### config.mk
export PLATFORM = ihp-sg13g2
export DESIGN_NAME = hc_dec_arbiter
export DESIGN_NICKNAME = d
export VERILOG_FILES = /design/src/rtl/hc_dec_arbiter.sv
export SDC_FILE = /design/constraint.sdc
export NUM_CORES = 1
export LEC_CHECK = 0
export BUFFER_PORTS_ARGS = -buffer_cell sg13g2_buf_2
export CAP_MARGIN = 20
export CORE_MARGIN = 30
export CORE_UTILIZATION = 52
export CTS_BUF_LIST = sg13g2_buf_4 sg13g2_buf_8
export DETAILED_ROUTE_END_ITERATION = 16
export GPL_TIMING_DRIVEN = 1
export PLACE_DENSITY = 0.9
export SLEW_MARGIN = 20
export SYNTH_ARGS = -nofsm -noshare
export SYNTH_HDL_FRONTEND = slang
export SYNTH_SLANG_ARGS = --single-unit
### constraint.sdc
create_clock -name i_clk -period 2 [get_ports i_clk]
set_input_delay 0.2 -clock i_clk [delete_from_list [all_inputs] [get_ports i_clk]]
set_output_delay 0.2 -clock i_clk [all_outputs]
set_load 0.01 [all_outputs]
### src/rtl/hc_dec_arbiter.sv
// hc_decode: Hamming(7,4) single-error-correcting decoder, purely combinational.
// Ports: i_code[7:1] codeword (parity at positions 1,2,4; data at 3,5,6,7),
//        o_data[4:1] corrected nibble {c7,c6,c5,c3}, o_err high when the syndrome is non-zero.
module hc_decode (
  input  logic [7:1] i_code,
  output logic [4:1] o_data,
  output logic       o_err
);

  logic [2:0] syn;
  logic [7:1] fixed;

  always_comb begin
    // Each syndrome bit covers the positions whose index has that bit set,
    // so the syndrome value is the position of a single flipped bit.
    syn[0] = ^{i_code[1], i_code[3], i_code[5], i_code[7]};
    syn[1] = ^{i_code[2], i_code[3], i_code[6], i_code[7]};
    syn[2] = ^{i_code[4], i_code[5], i_code[6], i_code[7]};
    fixed  = i_code;
    for (int b = 1; b <= 7; b++) begin
      if (syn == 3'(b)) begin
        fixed[b] = ~i_code[b];
      end
    end
    o_err  = |syn;
    o_data = {fixed[7], fixed[6], fixed[5], fixed[3]};
  end

endmodule

// hc_dec_arbiter: round-robin share of one hc_decode between two requesters.
// Latency: one cycle from accept edge to o_valid; one word per cycle while i_ready=1.
// Backpressure: o_valid && !i_ready stalls; no requester is readied and arbitration/counters hold.
// Ports: i_req_valid/i_req_data_0/1 and o_req_ready form the request handshake;
//        o_valid/i_ready/o_dec_data/o_err_flag/o_id form the result handshake;
//        i_clr_cnt clears o_err_cnt_0/1 (saturating per-requester error counts).
module hc_dec_arbiter #(
  parameter int CNT_W = 8
) (
  input  logic             i_clk,
  input  logic             i_rst_n,
  input  logic [1:0]       i_req_valid,
  input  logic [7:1]       i_req_data_0,
  input  logic [7:1]       i_req_data_1,
  output logic [1:0]       o_req_ready,
  output logic             o_valid,
  input  logic             i_ready,
  output logic [4:1]       o_dec_data,
  output logic             o_err_flag,
  output logic             o_id,
  input  logic             i_clr_cnt,
  output logic [CNT_W-1:0] o_err_cnt_0,
  output logic [CNT_W-1:0] o_err_cnt_1
);

  localparam logic [CNT_W-1:0] CNT_MAX = {CNT_W{1'b1}};

  // Registered state and next-state
  logic             valid_q, valid_d;
  logic [4:1]       data_q,  data_d;
  logic             err_q,   err_d;
  logic             id_q,    id_d;
  logic             last_q,  last_d;
  logic [CNT_W-1:0] cnt0_q,  cnt0_d;
  logic [CNT_W-1:0] cnt1_q,  cnt1_d;

  // Arbitration and datapath
  logic       gnt_vld;
  logic       gnt_id;
  logic       can_accept;
  logic       xfer;
  logic [7:1] dec_code;
  logic [4:1] dec_data;
  logic       dec_err;

  always_comb begin
    gnt_vld = 1'b0;
    gnt_id  = 1'b0;
    unique case (i_req_valid)
      2'b01:   begin gnt_vld = 1'b1; gnt_id = 1'b0;    end
      2'b10:   begin gnt_vld = 1'b1; gnt_id = 1'b1;    end
      2'b11:   begin gnt_vld = 1'b1; gnt_id = ~last_q; end
      default: begin gnt_vld = 1'b0; gnt_id = 1'b0;    end
    endcase
  end

  assign dec_code = gnt_id ? i_req_data_1 : i_req_data_0;

  hc_decode u_dec (
    .i_code (dec_code),
    .o_data (dec_data),
    .o_err  (dec_err)
  );

  assign can_accept = ~valid_q | i_ready;
  // Reset gating keeps ready low while the block is held in reset.
  assign xfer        = i_rst_n & can_accept & gnt_vld;
  assign o_req_ready = xfer ? (gnt_id ? 2'b10 : 2'b01) : 2'b00;

  always_comb begin
    valid_d = valid_q;
    data_d  = data_q;
    err_d   = err_q;
    id_d    = id_q;
    last_d  = last_q;
    cnt0_d  = cnt0_q;
    cnt1_d  = cnt1_q;

    if (xfer) begin
      valid_d = 1'b1;
      data_d  = dec_data;
      err_d   = dec_err;
      id_d    = gnt_id;
      last_d  = gnt_id;
      if (dec_err) begin
        if (gnt_id) begin
          cnt1_d = (cnt1_q == CNT_MAX) ? cnt1_q : cnt1_q + 1'b1;
        end else begin
          cnt0_d = (cnt0_q == CNT_MAX) ? cnt0_q : cnt0_q + 1'b1;
        end
      end
    end else if (i_ready) begin
      // Drain only: data fields keep their last value.
      valid_d = 1'b0;
    end

    // Clear wins over a same-cycle increment.
    if (i_clr_cnt) begin
      cnt0_d = '0;
      cnt1_d = '0;
    end
  end

  always_ff @(posedge i_clk or negedge i_rst_n) begin
    if (!i_rst_n) begin
      valid_q <= 1'b0;
      data_q  <= '0;
      err_q   <= 1'b0;
      id_q    <= 1'b0;
      last_q  <= 1'b1;  // requester 0 wins the first contention
      cnt0_q  <= '0;
      cnt1_q  <= '0;
    end else begin
      valid_q <= valid_d;
      data_q  <= data_d;
      err_q   <= err_d;
      id_q    <= id_d;
      last_q  <= last_d;
      cnt0_q  <= cnt0_d;
      cnt1_q  <= cnt1_d;
    end
  end

  assign o_valid     = valid_q;
  assign o_dec_data  = data_q;
  assign o_err_flag  = err_q;
  assign o_id        = id_q;
  assign o_err_cnt_0 = cnt0_q;
  assign o_err_cnt_1 = cnt1_q;

endmodule

## Word-level counts from Yosys, hierarchy flattened

Index checks and enable logic that the tools add are counted.

- Bits of input ports: 20
- Logic and storage cells: 62
- Register bits: 24

- Eq/ne operators: 12
- Multiplexer cells: 21
- Bitwise gates (word level): 9
- Reduce and logical (&&, ||, !) cells: 11
- Add/subtract/negate cells: 2

Operators by type and width:

| operator | count |
|---|---|
| $mux 8 | 10 |
| $add 8x1->8 const B | 2 |
| $eq 8x8->1 const B | 2 |
| $reduce_xor 4->1 | 3 |
| $eq 3x3->1 const B | 3 |
| $reduce_and 4->1 | 2 |
| $reduce_bool 2->1 | 4 |
| $mux 1 | 7 |
| $mux 7 | 1 |
| $ne 2x2->1 const B | 3 |
| $not 1->1 | 6 |
| $reduce_or 3->1 | 2 |
| $eq 2x2->1 const B | 2 |
| $mux 2 | 2 |
| $eq 3x2->1 const B | 1 |
| $and 1x1->1 | 2 |
| $eq 2x1->1 const B | 1 |
| $pmux 1 s2 | 1 |
| $or 1x1->1 | 1 |

## Longest topological paths before layout

Gate-level depths: netlist of the first run.

- Word-level depth: 8
- Gate-level depth with buffers: 7

## Modules after synthesis

From an unflattened synthesis of the first run, not the netlist that was laid out.

- Cells, all modules: 173
- Area total of the unflattened synthesis: 2786.9 um^2

By module, submodules not included:

| module | seq. area each (um^2) | cells an instance | area an instance (um^2) | instances |
|---|---|---|---|---|
| hc_dec_arbiter | 1175.7 | 138 | 2404.1 | 1 |
| hc_decode | 0.0 | 35 | 382.8 | 1 |

## Worst setup path after synthesis of the first run

Ideal clock, no wire load.

- Path type: register to register
- Start: reg last_q
- End: reg cnt0_q[4] (netlist: o_err_cnt_0[4])
- Stages on the path, launching flop included: 7
- Arrival time: 1.047 ns
- Slack: 0.827 ns
- Path buffers: 0
- Period minus slack after synthesis: 1.173 ns
- Path through: dfrbpq_1 > nand2b_2 > a221oi_1 > nand4_1 > a21o_1 > or3_1 > a21oi_1

- Word-level cells in the longest chain between the ends: 7

RTL lines:

| what | RTL line | source |
|---|---|---|
| start: declaration | 63 | `logic last_q, last_d;` |
| start signal: assignment | 148 | `last_q <= last_d;` |
| $not 1->1 * | 82 | `2'b11: begin gnt_vld = 1'b1; gnt_id = ~last_q; end` |
| $pmux 1 s2 * | 79 | `unique case (i_req_valid)` |
| $mux 7 | 87 | `assign dec_code = gnt_id ? i_req_data_1 : i_req_data_0;` |
| $reduce_xor 4->1 (on tied branches) | 16, 17, 18 |  |
| $reduce_or 3->1 | 25 | `o_err = \|syn;` |
| $reduce_bool 2->1 (no source line) | n/a |  |
| $reduce_and 4->1 (no source line) * | n/a |  |
| end signal: assignment | 149 | `cnt0_q <= cnt0_d;` |
| end: declaration | 64 | `logic [CNT_W-1:0] cnt0_q, cnt0_d;` |

Every way passes the cells marked *; elsewhere a longest branch is shown, timed or not.
A chain may end at the register's enable or synchronous reset.

## Final worst setup path of the first run

- Start: reg last_q
- End: reg data_q, in the netlist o_dec_data[4]

- Word-level cells in the longest chain between the ends: 6

RTL lines:

| what | RTL line | source |
|---|---|---|
| $not 1->1 * | 82 |  |
| $pmux 1 s2 * | 79 |  |
| $mux 7 * | 87 |  |
| $reduce_xor 4->1 (on tied branches) | 16, 17, 18 |  |
| $eq 3x3->1 | 21 | `if (syn == 3'(b)) begin` |
| $mux 1 * | 21 |  |
| end signal: assignment | 145 | `data_q <= data_d;` |
| end: declaration | 60 | `logic [4:1] data_q, data_d;` |

Marks and branches as above.

==> results of run 1 <==
## metrics by stage
stage	hold WS [ps]	total power, W	std cells	utilization
global placement	273	0.000919	218	0.611
finish	173	0.00110	223	0.625
global route	176	0.00114	223	0.625
detailed placement	278	0.000924	218	0.611
CTS	169	0.00111	223	0.625
floorplan	267	0.000844	172	-
## registers in the layout, indices dropped and copies added, names as in the netlist
register     count
o_err_flag       1
o_err_cnt_1      8
o_valid          1
o_id             1
o_err_cnt_0      8
o_dec_data       4
last_q           1
## per-layer routing
metal | vias up | track usage | routed length (µm)
Metal5 | - | 0 | 10
Metal4 | 2 | 0 | 38
Metal3 | 17 | 0.0680 | 2440
Metal2 | 584 | 0.109 | 3100
Metal1 | 716 | - | -
## path summary, 6_finish.rpt
| check | start | endpoint | slack (ps) | cells past startpoint |
|---|---|---|---|---|
| max in group asynchronous | i_rst_n | o_err_cnt_0[0] | 1260 | 3 |
| min | i_clr_cnt | o_err_cnt_1[3] | 170 | 2 |
| max | last_q | o_dec_data[4] | 620 | 7 |
| max reg2reg | last_q | o_dec_data[4] | 620 | 7 |
| min reg2reg | o_dec_data[1] | o_dec_data[1] | 290 | 2 |
| min in group asynchronous | i_rst_n | o_err_flag | 220 | 1 |
## power groups by stage
stage               clock (W)  combinational [W]  sequential, W
floorplan                   0           0.000121       0.000724
global placement            0           0.000201       0.000718
detailed placement          0           0.000205       0.000719
CTS                  0.000190           0.000205       0.000711
global route         0.000203           0.000225       0.000714
finish               0.000187           0.000202       0.000711
## cells by family after synthesis
logic type | synth area share
AOI/OAI and AO/OA | 0.116
xor gates and xnor gates | 0.122
DFF | 0.428
and+or+nand+nor | 0.239
muxes | 0.0595
buffers and inverters | 0.0357
## worst reg2reg max path: cells and delay by family, from the launching register on
family / cells / stage delay, ps
and+or+nand+nor: 3 / 420
muxes: 1 / 240
buffers and inverters: 1 / 210
DFF: 1 / 180
xor gates and xnor gates: 1 / 130
AOI/OAI and AO/OA: 1 / 70
## area by class of cell
type | count | area [µm²] | share of cell area
sequential | 24 | 1180 | 0.364
clock buffer | 5 | 72.6 | 0.0225
multi-input combinational | 132 | 1470 | 0.456
inverter | 11 | 59.9 | 0.0185
timing repair buffer | 51 | 450 | 0.139
## cell usage in the layout, fill, tap and decap left out, types with 4 or more instances in the layout
cell / Yosys / routed
sg13g2_and4_1: 5 / 5
sg13g2_nand2_1: 9 / 9
sg13g2_xor2_1: 4 / 4
sg13g2_nand4_1: 6 / 6
sg13g2_dfrbpq_1: 24 / 24
sg13g2_or3_1: 4 / 4
sg13g2_nand3_1: 4 / 4
sg13g2_o21ai_1: 17 / 17
sg13g2_nor2b_1: 5 / 5
sg13g2_a21oi_1: 12 / 12
sg13g2_and2_1: 4 / 4
sg13g2_buf_4: 0 / 5
sg13g2_inv_1: 11 / 11
sg13g2_buf_1: 4 / 7
sg13g2_mux2_1: 9 / 9
sg13g2_xnor2_1: 19 / 19
sg13g2_nor2_1: 8 / 8
sg13g2_nand2b_1: 6 / 6
sg13g2_buf_2: 1 / 44
sg13g2_nor3_1: 5 / 5
==> flow_summary.ini, run 1 <==
[run_status]
outcome = completed

[cts]
post_cts.repair.setup_buffers = 0
number_of_resized_instances_in_the_post_cts_repair_step = 0
cts_made_buffers = 5
cts_hold_buffers = 0
clock_pin_slew_on_the_worst_setup_and_hold_paths_ps = 40
cts_max_path_buffers = 2
cts_max_level = 2
cts.sink_count = 24
ctsRootBufferMaster = sg13g2_buf_4
clk-insertion-delay-late_ps = 190
clock_tree_from_tritoncts = built

[floorplan]
starting_utilization_of_the_core_area = 0.531
die-width_um = 133
rows = 19
fp.coreArea_mm2 = 0.00517
die-area_mm2 = 0.0176
tap_cells = 0
die_height_um = 133
top_level_ports = 45

[worst_setup_path]
cp_data_required_time_ps = 2070
crit_path_max_incr_delay_ps = 240
gate_family_responsible_for_the_most_delay_along_the_worst_path = simple AND/OR/NAND/NOR gates
criticalPathCategory = reg2reg
crit_slowest_cell = sg13g2_mux2_1
crit_path_max_fanout = 8
worstPathCellList = nand2b_2 > nand2_1 > buf_1 > mux2_1 > nor4_1 > xnor2_1 > o21ai_1
arrival_time_at_the_worst_endpoint_ps = 1450
worstSetupStartpointType = flop
critical_path.endpoint_type = flop
worstPathBufferInverterCount = 1

[placement]
post-place-ws_ps = 569
dpl-instance-area_mm2 = 0.00316
detailed_place_hpwl_mm = 4.74
port_buffers = 44
gp_congestion = 0.529

[cells_and_area]
diodes = 0
final_layout_size_suffix_gt1_frac = 0.229
finalNetCount = 245
synthToLayoutAreaGrowth_pct = 17.6
final_design_area_no_fill_mm2 = 0.00323
count_of_fill_cells_added_during_filler_insertion = 288

[synth]
netlist.top_cell.by_area = sg13g2_dfrbpq_1
netlist_top_cells_count = sg13g2_dfrbpq_1 (24), sg13g2_xnor2_1 (19), sg13g2_o21ai_1 (17), sg13g2_a21oi_1 (12), sg13g2_inv_1 (11)
synth.most_common_cell = sg13g2_dfrbpq_1
synthesis.area_per_instance_um2 = 16.0
ys_ff_latch = 24
synth-seq-area-share = 0.428
synthTopCellsByArea = sg13g2_dfrbpq_1 (43%), sg13g2_xnor2_1 (10%), sg13g2_mux2_1 (5.9%)
synth.lib_cells_used.distinct = 27
synth.net_count = 192
count_of_mapped_cells_out_of_synthesis = 172
post-synth-top-area-fraction = 0.428
synth_warn = 1
syn-cell-area_mm2 = 0.00275
yosys_most_used_dff = sg13g2_dfrbpq_1

[global_routing]
grt_start_max_net_pins = 9
globalRoute.totalOverflow = 0
grt_pass1_wl_mm = 8.53
globalRouteTotalUtil = 0.0431
number_of_antenna_violations_at_the_first_check_in_global_routing = 0
grt_pass1_vias = 1315

[power]
combPwrFrac = 0.184
power.share.sequential = 0.646
p_sw_w = 0.000217
ir_drop_uv = 6390
p_clk_frac = 0.170
internal-power_w = 0.000883
power.share.switching = 0.197
powerDensity_mw_per_mm2 = 341
power_leakage_nw = 134

[sta]
worst_case_setup_margin_in_the_final_layout_ps = 620
max_freq_mhz = 725
fanout_violations = 0
fin_setup_tns_ps = 0
worst_pin_slew_ps = 365
relSlewSlack = 0.855
timing.final.hold_violations = 0
final_critical_path_share_of_the_clock_period = 0.690
final_setup_violation_count = 0
fin_max_slew_vios = 0
finalClockSkew_ps = 4.95
time_the_final_worst_path_needs_with_i_o_delays_and_setup_ps = 1380
rsz0062_at_grt = false

[drt]
wl_per_cell_um = 25.1
firstDrtPassIters = 5
drc_violations = 0
detail_route.vias_per_cell = 5.91
drt-initial-drc-count = 61
antenna_left = 0
route.vias.total = 1319
routed_wirelength_mm = 5.60

[run]
max_capacitance_violation_count = 0

[min_path]
worst_hold_path_type = in2reg
Note: power is estimated with default switching activity, not from simulation.
==> inputs of run 2 (changes only) <==
--- a/config.mk
+++ b/config.mk
@@ -5,10 +5,11 @@
 export SDC_FILE = /design/constraint.sdc
 export NUM_CORES = 1
 export LEC_CHECK = 0
+export ABC_AREA = 1
 export BUFFER_PORTS_ARGS = -buffer_cell sg13g2_buf_2
 export CAP_MARGIN = 20
 export CORE_MARGIN = 30
-export CORE_UTILIZATION = 52
+export CORE_UTILIZATION = 51
 export CTS_BUF_LIST = sg13g2_buf_4 sg13g2_buf_8
 export DETAILED_ROUTE_END_ITERATION = 16
 export GPL_TIMING_DRIVEN = 1
==> constraint.sdc (replaced) <==
create_clock -name i_clk -period 1.17 [get_ports i_clk]
set_input_delay 0.117 -clock i_clk [delete_from_list [all_inputs] [get_ports i_clk]]
set_output_delay 0.117 -clock i_clk [all_outputs]
set_load 0.01 [all_outputs]
==> run 2 against run 1 <==
Compared with the run above: the run now ends with negative setup slack unresolved; via count grew 55%; register-to-register slack lost 950 ps; routed wire length grew 46%; clock power grew 87%; cell count grew 70%; maximum frequency shrank 8.3%; sequential cell count is the same; first-iteration DRC count grew to 2.5 times the previous value; worst setup slack lost 950 ps; hold slack lost 23 ps; count of clock-buffer cells in the layout is the same; core utilization grew 10 points; critical endpoint is now o_err_cnt_0[4]; highest routed layer is now Metal4.
==> flow_summary.ini, run 2 <==
[placement]
port_buffers = 44
placed_cells = 351
dpl-instance-area_mm2 = 0.00395
gp_congestion = 0.501
detailed_place_hpwl_mm = 6.02

[synth]
netlist_top_cells_count = sg13g2_nand2_1 (77), sg13g2_nand3_1 (35), sg13g2_dfrbpq_1 (24), sg13g2_inv_1 (19)
ys_ff_latch = 24
post-synth-top-area-fraction = 0.374
synth_warn = 1
yosys_most_used_dff = sg13g2_dfrbpq_1
synth.net_count = 270
synthTopCellsByArea = sg13g2_dfrbpq_1 (37%), sg13g2_nand2_1 (18%), sg13g2_nand3_1 (10%)
synth.lib_cells_used.distinct = 24
synthesis.area_per_instance_um2 = 12.6
netlist.top_cell.by_area = sg13g2_dfrbpq_1
synth.most_common_cell = sg13g2_nand2_1
count_of_mapped_cells_out_of_synthesis = 250
syn-cell-area_mm2 = 0.00314
synth-seq-area-share = 0.374

[cells_and_area]
diodes = 0
layout_common_cells = sg13g2_buf_1 (65), sg13g2_nand2_1 (63), sg13g2_buf_2 (57)
mostFrequentLayoutCell = sg13g2_buf_1
final_design_area_no_fill_mm2 = 0.00429
synthToLayoutAreaGrowth_pct = 36.6
final_core_utilization = 0.726
final_layout_size_suffix_gt1_frac = 0.306
finalNetCount = 398
final_cell_count_no_fill = 379

[min_path]
timing.hold.worst_path_depth = 3
hold_path.startpoint = i_rst_n
worst_hold_path_type = in2reg
timing.hold.worst_endpoint = o_valid

[worst_setup_path]
crit_slowest_cell = sg13g2_dfrbpq_2
reg2reg_to = o_err_cnt_0[4]
worstPathCellList = inv_4 > nand2_2 > nand2_2 > nand2_1 > nand2_2 > buf_1 > xnor2_1 > nand2_1 > nand2_2 > nand3_1 > buf_4 > nand2_2 > nand2_2 > nand2_2 > nand2_2
crit_path_max_incr_delay_ps = 200
ff2ff_path_depth = 15
cpMostUsedCell = sg13g2_nand2_2
rr_startpoint = last_q
critical_path.endpoint_type = flop
criticalPathCategory = reg2reg
cp_data_required_time_ps = 1250
worstSetupStartpointType = flop
arrival_time_at_the_worst_endpoint_ps = 1580
crit_path_max_fanout = 6
r2r_setup_slack_ps = -330

[sta]
rsz0062_at_grt = true
fanout_violations = 0
worst_pin_slew_ps = 233
timing.final.hold_violations = 0
worst_case_setup_margin_in_the_final_layout_ps = -335
fin_max_slew_vios = 0
max_freq_mhz = 664
fin_setup_tns_ps = -6370
time_the_final_worst_path_needs_with_i_o_delays_and_setup_ps = 1500
final_setup_violation_count = 21
holdWs_ps = 150
final_critical_path_share_of_the_clock_period = 1.29
finalClockSkew_ps = 7.39
relSlewSlack = 0.907

[drt]
antenna_left = 0
drc_violations = 0
firstDrtPassIters = 4
wl_metal4_um = 469
routed_wirelength_mm = 8.19
wl_per_cell_um = 21.6
route.vias.total = 2038
drt-initial-drc-count = 154
detailroute.wirelength.metal3_mm = 3.07
metal2Wirelength_mm = 4.66
detail_route.vias_per_cell = 5.38

[run]
max_capacitance_violation_count = 0

[cts]
cts_made_buffers = 5
cts.sink_count = 24
cts_max_level = 2
ctsRootBufferMaster = sg13g2_buf_4
clock_pin_slew_on_the_worst_setup_and_hold_paths_ps = 50
cts_max_path_buffers = 2
cts_hold_buffers = 0
clock_tree_from_tritoncts = built
clk-insertion-delay-late_ps = 190

[global_routing]
grt_pass1_wl_mm = 12.4
number_of_antenna_violations_at_the_first_check_in_global_routing = 0
grt_start_max_net_pins = 9
globalRouteTotalUtil = 0.0554
grt_pass1_vias = 2012
globalRoute.totalOverflow = 0

[power]
power.share.sequential = 0.554
combPwrFrac = 0.287
power.share.switching = 0.250
power_leakage_nw = 133
p_sw_w = 0.000549
powerDensity_mw_per_mm2 = 510
ir_drop_uv = 4180
p_clk_frac = 0.160
internal-power_w = 0.00164

[floorplan]
die-width_um = 139
tap_cells = 0
rows = 20
fp.coreArea_mm2 = 0.00591
top_level_ports = 45
die-area_mm2 = 0.0192
starting_utilization_of_the_core_area = 0.532
die_height_um = 139

[run_status]
failed_checks = negative setup slack
outcome = finished with violations
## run 2: repair_timing
action | in CTS | in global routing
pin swaps | 14 | 7
gates resized for setup | 15 | 10
endpoints found under the setup margin | 21 | 22
setup buffers | 13 | 8
## run 2: logic make-up after synthesis
kind of cell / synth area share
muxes: 0.00635
DFF: 0.374
buffers and inverters: 0.0750
AOI/OAI and AO/OA: 0.0260
and+or+nand+nor: 0.482
xor gates and xnor gates: 0.0369
## run 2: final cells by class
cell class	count	area (µm²)
clock inverters	3	16.3
multi-input cells	197	1800
clock buffers	5	72.6
flip-flops and latches	24	1180
inverters	23	138
fillers	268	1620
repair buffers	127	1090
## run 2: worst max-delay path, delay by kind of cell (launching register included)
| family | cells | cell delay, ps |
|---|---|---|
| XOR/XNOR | 1 | 120 |
| buffers and inverters | 3 | 240 |
| flip-flops | 1 | 200 |
| AND/OR/NAND/NOR | 11 | 850 |
## run 2: power groups by stage
stage / combinational (W) / sequential [W] / clock, W
CTS: 0.000587 / 0.00121 / 0.000354
global placement: 0.000500 / 0.00123 / 0
floorplan: 0.000288 / 0.00124 / 0
global route: 0.000688 / 0.00122 / 0.000391
finish: 0.000629 / 0.00121 / 0.000350
detailed placement: 0.000517 / 0.00123 / 0
## run 2: routing by layer
| layer | up-vias | global-route usage | share of wire |
|---|---|---|---|
| Metal4 | 0 | 0.00117 | 0.057 |
| Metal3 | 70 | 0.0767 | 0.37 |
| Metal5 | - | 0 | 0 |
| Metal1 | 1068 | - | - |
| Metal2 | 900 | 0.152 | 0.57 |
## run 2: worst max-delay path by stage
stage,to,from
global route,o_err_cnt_1[0],last_q
finish,o_err_cnt_0[4],last_q
detailed placement,o_err_cnt_1[0],last_q
CTS,o_err_cnt_1[7],last_q
floorplan,o_err_cnt_0[1],last_q
global placement,o_err_cnt_1[0],last_q
## run 2: through the flow
step           total power (W)  setup slack [ps]
3_5_place_dp           0.00175              -277
2_1_floorplan          0.00153              -105
3_3_place_gp           0.00173              -203
5_1_grt                0.00230              -441
6_report               0.00219              -335
4_1_cts                0.00216              -220
==> inputs of run 3 (changes only) <==
--- a/config.mk
+++ b/config.mk
@@ -9,11 +9,11 @@
 export BUFFER_PORTS_ARGS = -buffer_cell sg13g2_buf_2
 export CAP_MARGIN = 20
 export CORE_MARGIN = 30
-export CORE_UTILIZATION = 51
+export CORE_UTILIZATION = 52
 export CTS_BUF_LIST = sg13g2_buf_4 sg13g2_buf_8
 export DETAILED_ROUTE_END_ITERATION = 16
 export GPL_TIMING_DRIVEN = 1
-export PLACE_DENSITY = 0.9
+export PLACE_DENSITY = 0.88
 export SLEW_MARGIN = 20
 export SYNTH_ARGS = -nofsm -noshare
 export SYNTH_HDL_FRONTEND = slang
==> constraint.sdc (replaced) <==
create_clock -name i_clk -period 1.8 [get_ports i_clk]
set_input_delay 0.18 -clock i_clk [delete_from_list [all_inputs] [get_ports i_clk]]
set_output_delay 0.18 -clock i_clk [all_outputs]
set_load 0.01 [all_outputs]
==> run 3 against run 2 <==
Compared with the run above: the run now ends clean; count of clock-buffer cells in the layout unchanged; core utilization down 11 points; die area is 1.1% lower; critical path type unchanged; clock power decreased by 40%; register-to-register slack better by 490 ps; first-iteration DRC count fell by 29%.
==> flow_summary.ini, run 3 (synthesized netlist as in run 2, its figures left out) <==
[sta]
fin_max_slew_vios = 0
worst_pin_slew_ps = 204
max_freq_mhz = 607
time_the_final_worst_path_needs_with_i_o_delays_and_setup_ps = 1650
timing.final.hold_violations = 0
relSlewSlack = 0.919
finalClockSkew_ps = 3.68
final_setup_violation_count = 0
holdWs_ps = 198
final_critical_path_share_of_the_clock_period = 0.915
fanout_violations = 0
fin_setup_tns_ps = 0

[cells_and_area]
finalNetCount = 329
layout_common_cells = sg13g2_nand2_1 (77), sg13g2_buf_2 (45), sg13g2_nand3_1 (35)
mostFrequentLayoutCell = sg13g2_nand2_1
final_design_area_no_fill_mm2 = 0.00363
final_layout_size_suffix_gt1_frac = 0.257
diodes = 0
synthToLayoutAreaGrowth_pct = 15.3
ff_latch_area_mm2 = 0.00118
area_of_the_multi_input_gates_mm2 = 0.00173
final_cell_count_no_fill = 307
count_of_fill_cells_added_during_filler_insertion = 324

[min_path]
worst_hold_path_type = in2reg
timing.hold.worst_path_depth = 3
hold_path.startpoint = i_ready
timing.hold.worst_endpoint = o_valid

[power]
ir_drop_uv = 5020
power_leakage_nw = 155
powerDensity_mw_per_mm2 = 357

[cts]
clk-insertion-delay-late_ps = 190
number_of_resized_instances_in_the_post_cts_repair_step = 0
cts_max_level = 2
ctsRootBufferMaster = sg13g2_buf_4
clock_tree_from_tritoncts = built
cts.sink_count = 24
clock_pin_slew_on_the_worst_setup_and_hold_paths_ps = 40
cts_made_buffers = 5
cts_max_path_buffers = 2

[drt]
route.vias.total = 1692
drt-initial-drc-count = 109
antenna_left = 0
firstDrtPassIters = 4
routed_wirelength_mm = 6.55
drc_violations = 0
detail_route.vias_per_cell = 5.51
wl_per_cell_um = 21.3

[worst_setup_path]
criticalPathCategory = reg2reg
cp_data_required_time_ps = 1880
ff2ff_path_depth = 15
critical_path.endpoint_type = flop
worstSetupStartpointType = flop
arrival_time_at_the_worst_endpoint_ps = 1720
crit_path_max_fanout = 7
rr_startpoint = last_q
reg2reg_to = o_err_cnt_0[4]
r2r_setup_slack_ps = 150

[run_status]
outcome = completed

[floorplan]
die-area_mm2 = 0.0190
tap_cells = 0
rows = 20
die_height_um = 138
starting_utilization_of_the_core_area = 0.538
die-width_um = 138
fp.coreArea_mm2 = 0.00584
top_level_ports = 45

[placement]
gp_congestion = 0.504
dpl-instance-area_mm2 = 0.00354
placed_cells = 301
detailed_place_hpwl_mm = 5.46
port_buffers = 44

[global_routing]
number_of_antenna_violations_at_the_first_check_in_global_routing = 0
globalRouteTotalUtil = 0.0475
globalRoute.totalOverflow = 0
grt_pass1_vias = 1658
grt_pass1_wl_mm = 10.4
grt_start_max_net_pins = 9

[run]
max_capacitance_violation_count = 0
==> run 3: cell type report <==
cell class / count / share of cell area
clock buffers: 5 / 0.0200
inverters: 23 / 0.0375
multi-input cells: 197 / 0.478
flip-flops and latches: 24 / 0.324
repair buffers: 58 / 0.141
==> run 3: worst max-delay path, stage by stage (launching register included) <==
cell and delay, ps:
sg13g2_dfrbpq_1 200, sg13g2_inv_4 40, sg13g2_nand2_2 60, sg13g2_nand2_2 110
sg13g2_buf_2 140, sg13g2_nand2_1 40, sg13g2_nand2_1 100, sg13g2_nand2_1 80
sg13g2_nand2_2 70, sg13g2_xnor2_1 150, sg13g2_nand3_1 120, sg13g2_buf_4 110
sg13g2_nand2_2 70, sg13g2_buf_1 120, sg13g2_nand3_1 80, sg13g2_nand2_1 40
==> run 3: what timing repair did <==
item                                    CTS  global route
setup buffers                             0             1
hold buffers                              0             0
endpoints found under the setup margin    0            16
==> run 3: power breakdown <==
part	internal (W)	switching, W
logic	0.000117	0.000175
clock network	0.000102	0.000108
registers	0.000773	0.0000180
total	0.000993	0.000301
==> run 3: per-layer routing <==
layer	vias up	global-route usage	wire length [µm]
Metal4	0	0	184
Metal5	-	0	0
Metal3	43	0.0701	2720
Metal1	924	-	-
Metal2	725	0.127	3650
==> run 3: stage by stage <==
stage	power (W)	setup slack, ps	util
6_report	0.00129	153	0.621
5_1_grt	0.00136	-14.1	0.621
4_1_cts	0.00130	41.2	0.618
3_5_place_dp	0.00109	34.8	0.606
3_3_place_gp	0.00108	141	0.606
2_1_floorplan	0.000993	516	-
==> run 3: worst max path at each step <==
stage / startpoint / to / slack (ps)
2_1_floorplan: last_q / o_err_cnt_0[1] / 520
3_3_place_gp: i_req_valid[0] / o_err_cnt_0[4] / 140
3_5_place_dp: i_req_valid[0] / o_err_cnt_1[2] / 30
4_1_cts: last_q / o_err_cnt_0[4] / 40
5_1_grt: last_q / o_err_cnt_0[4] / -10
6_report: last_q / o_err_cnt_0[4] / 150
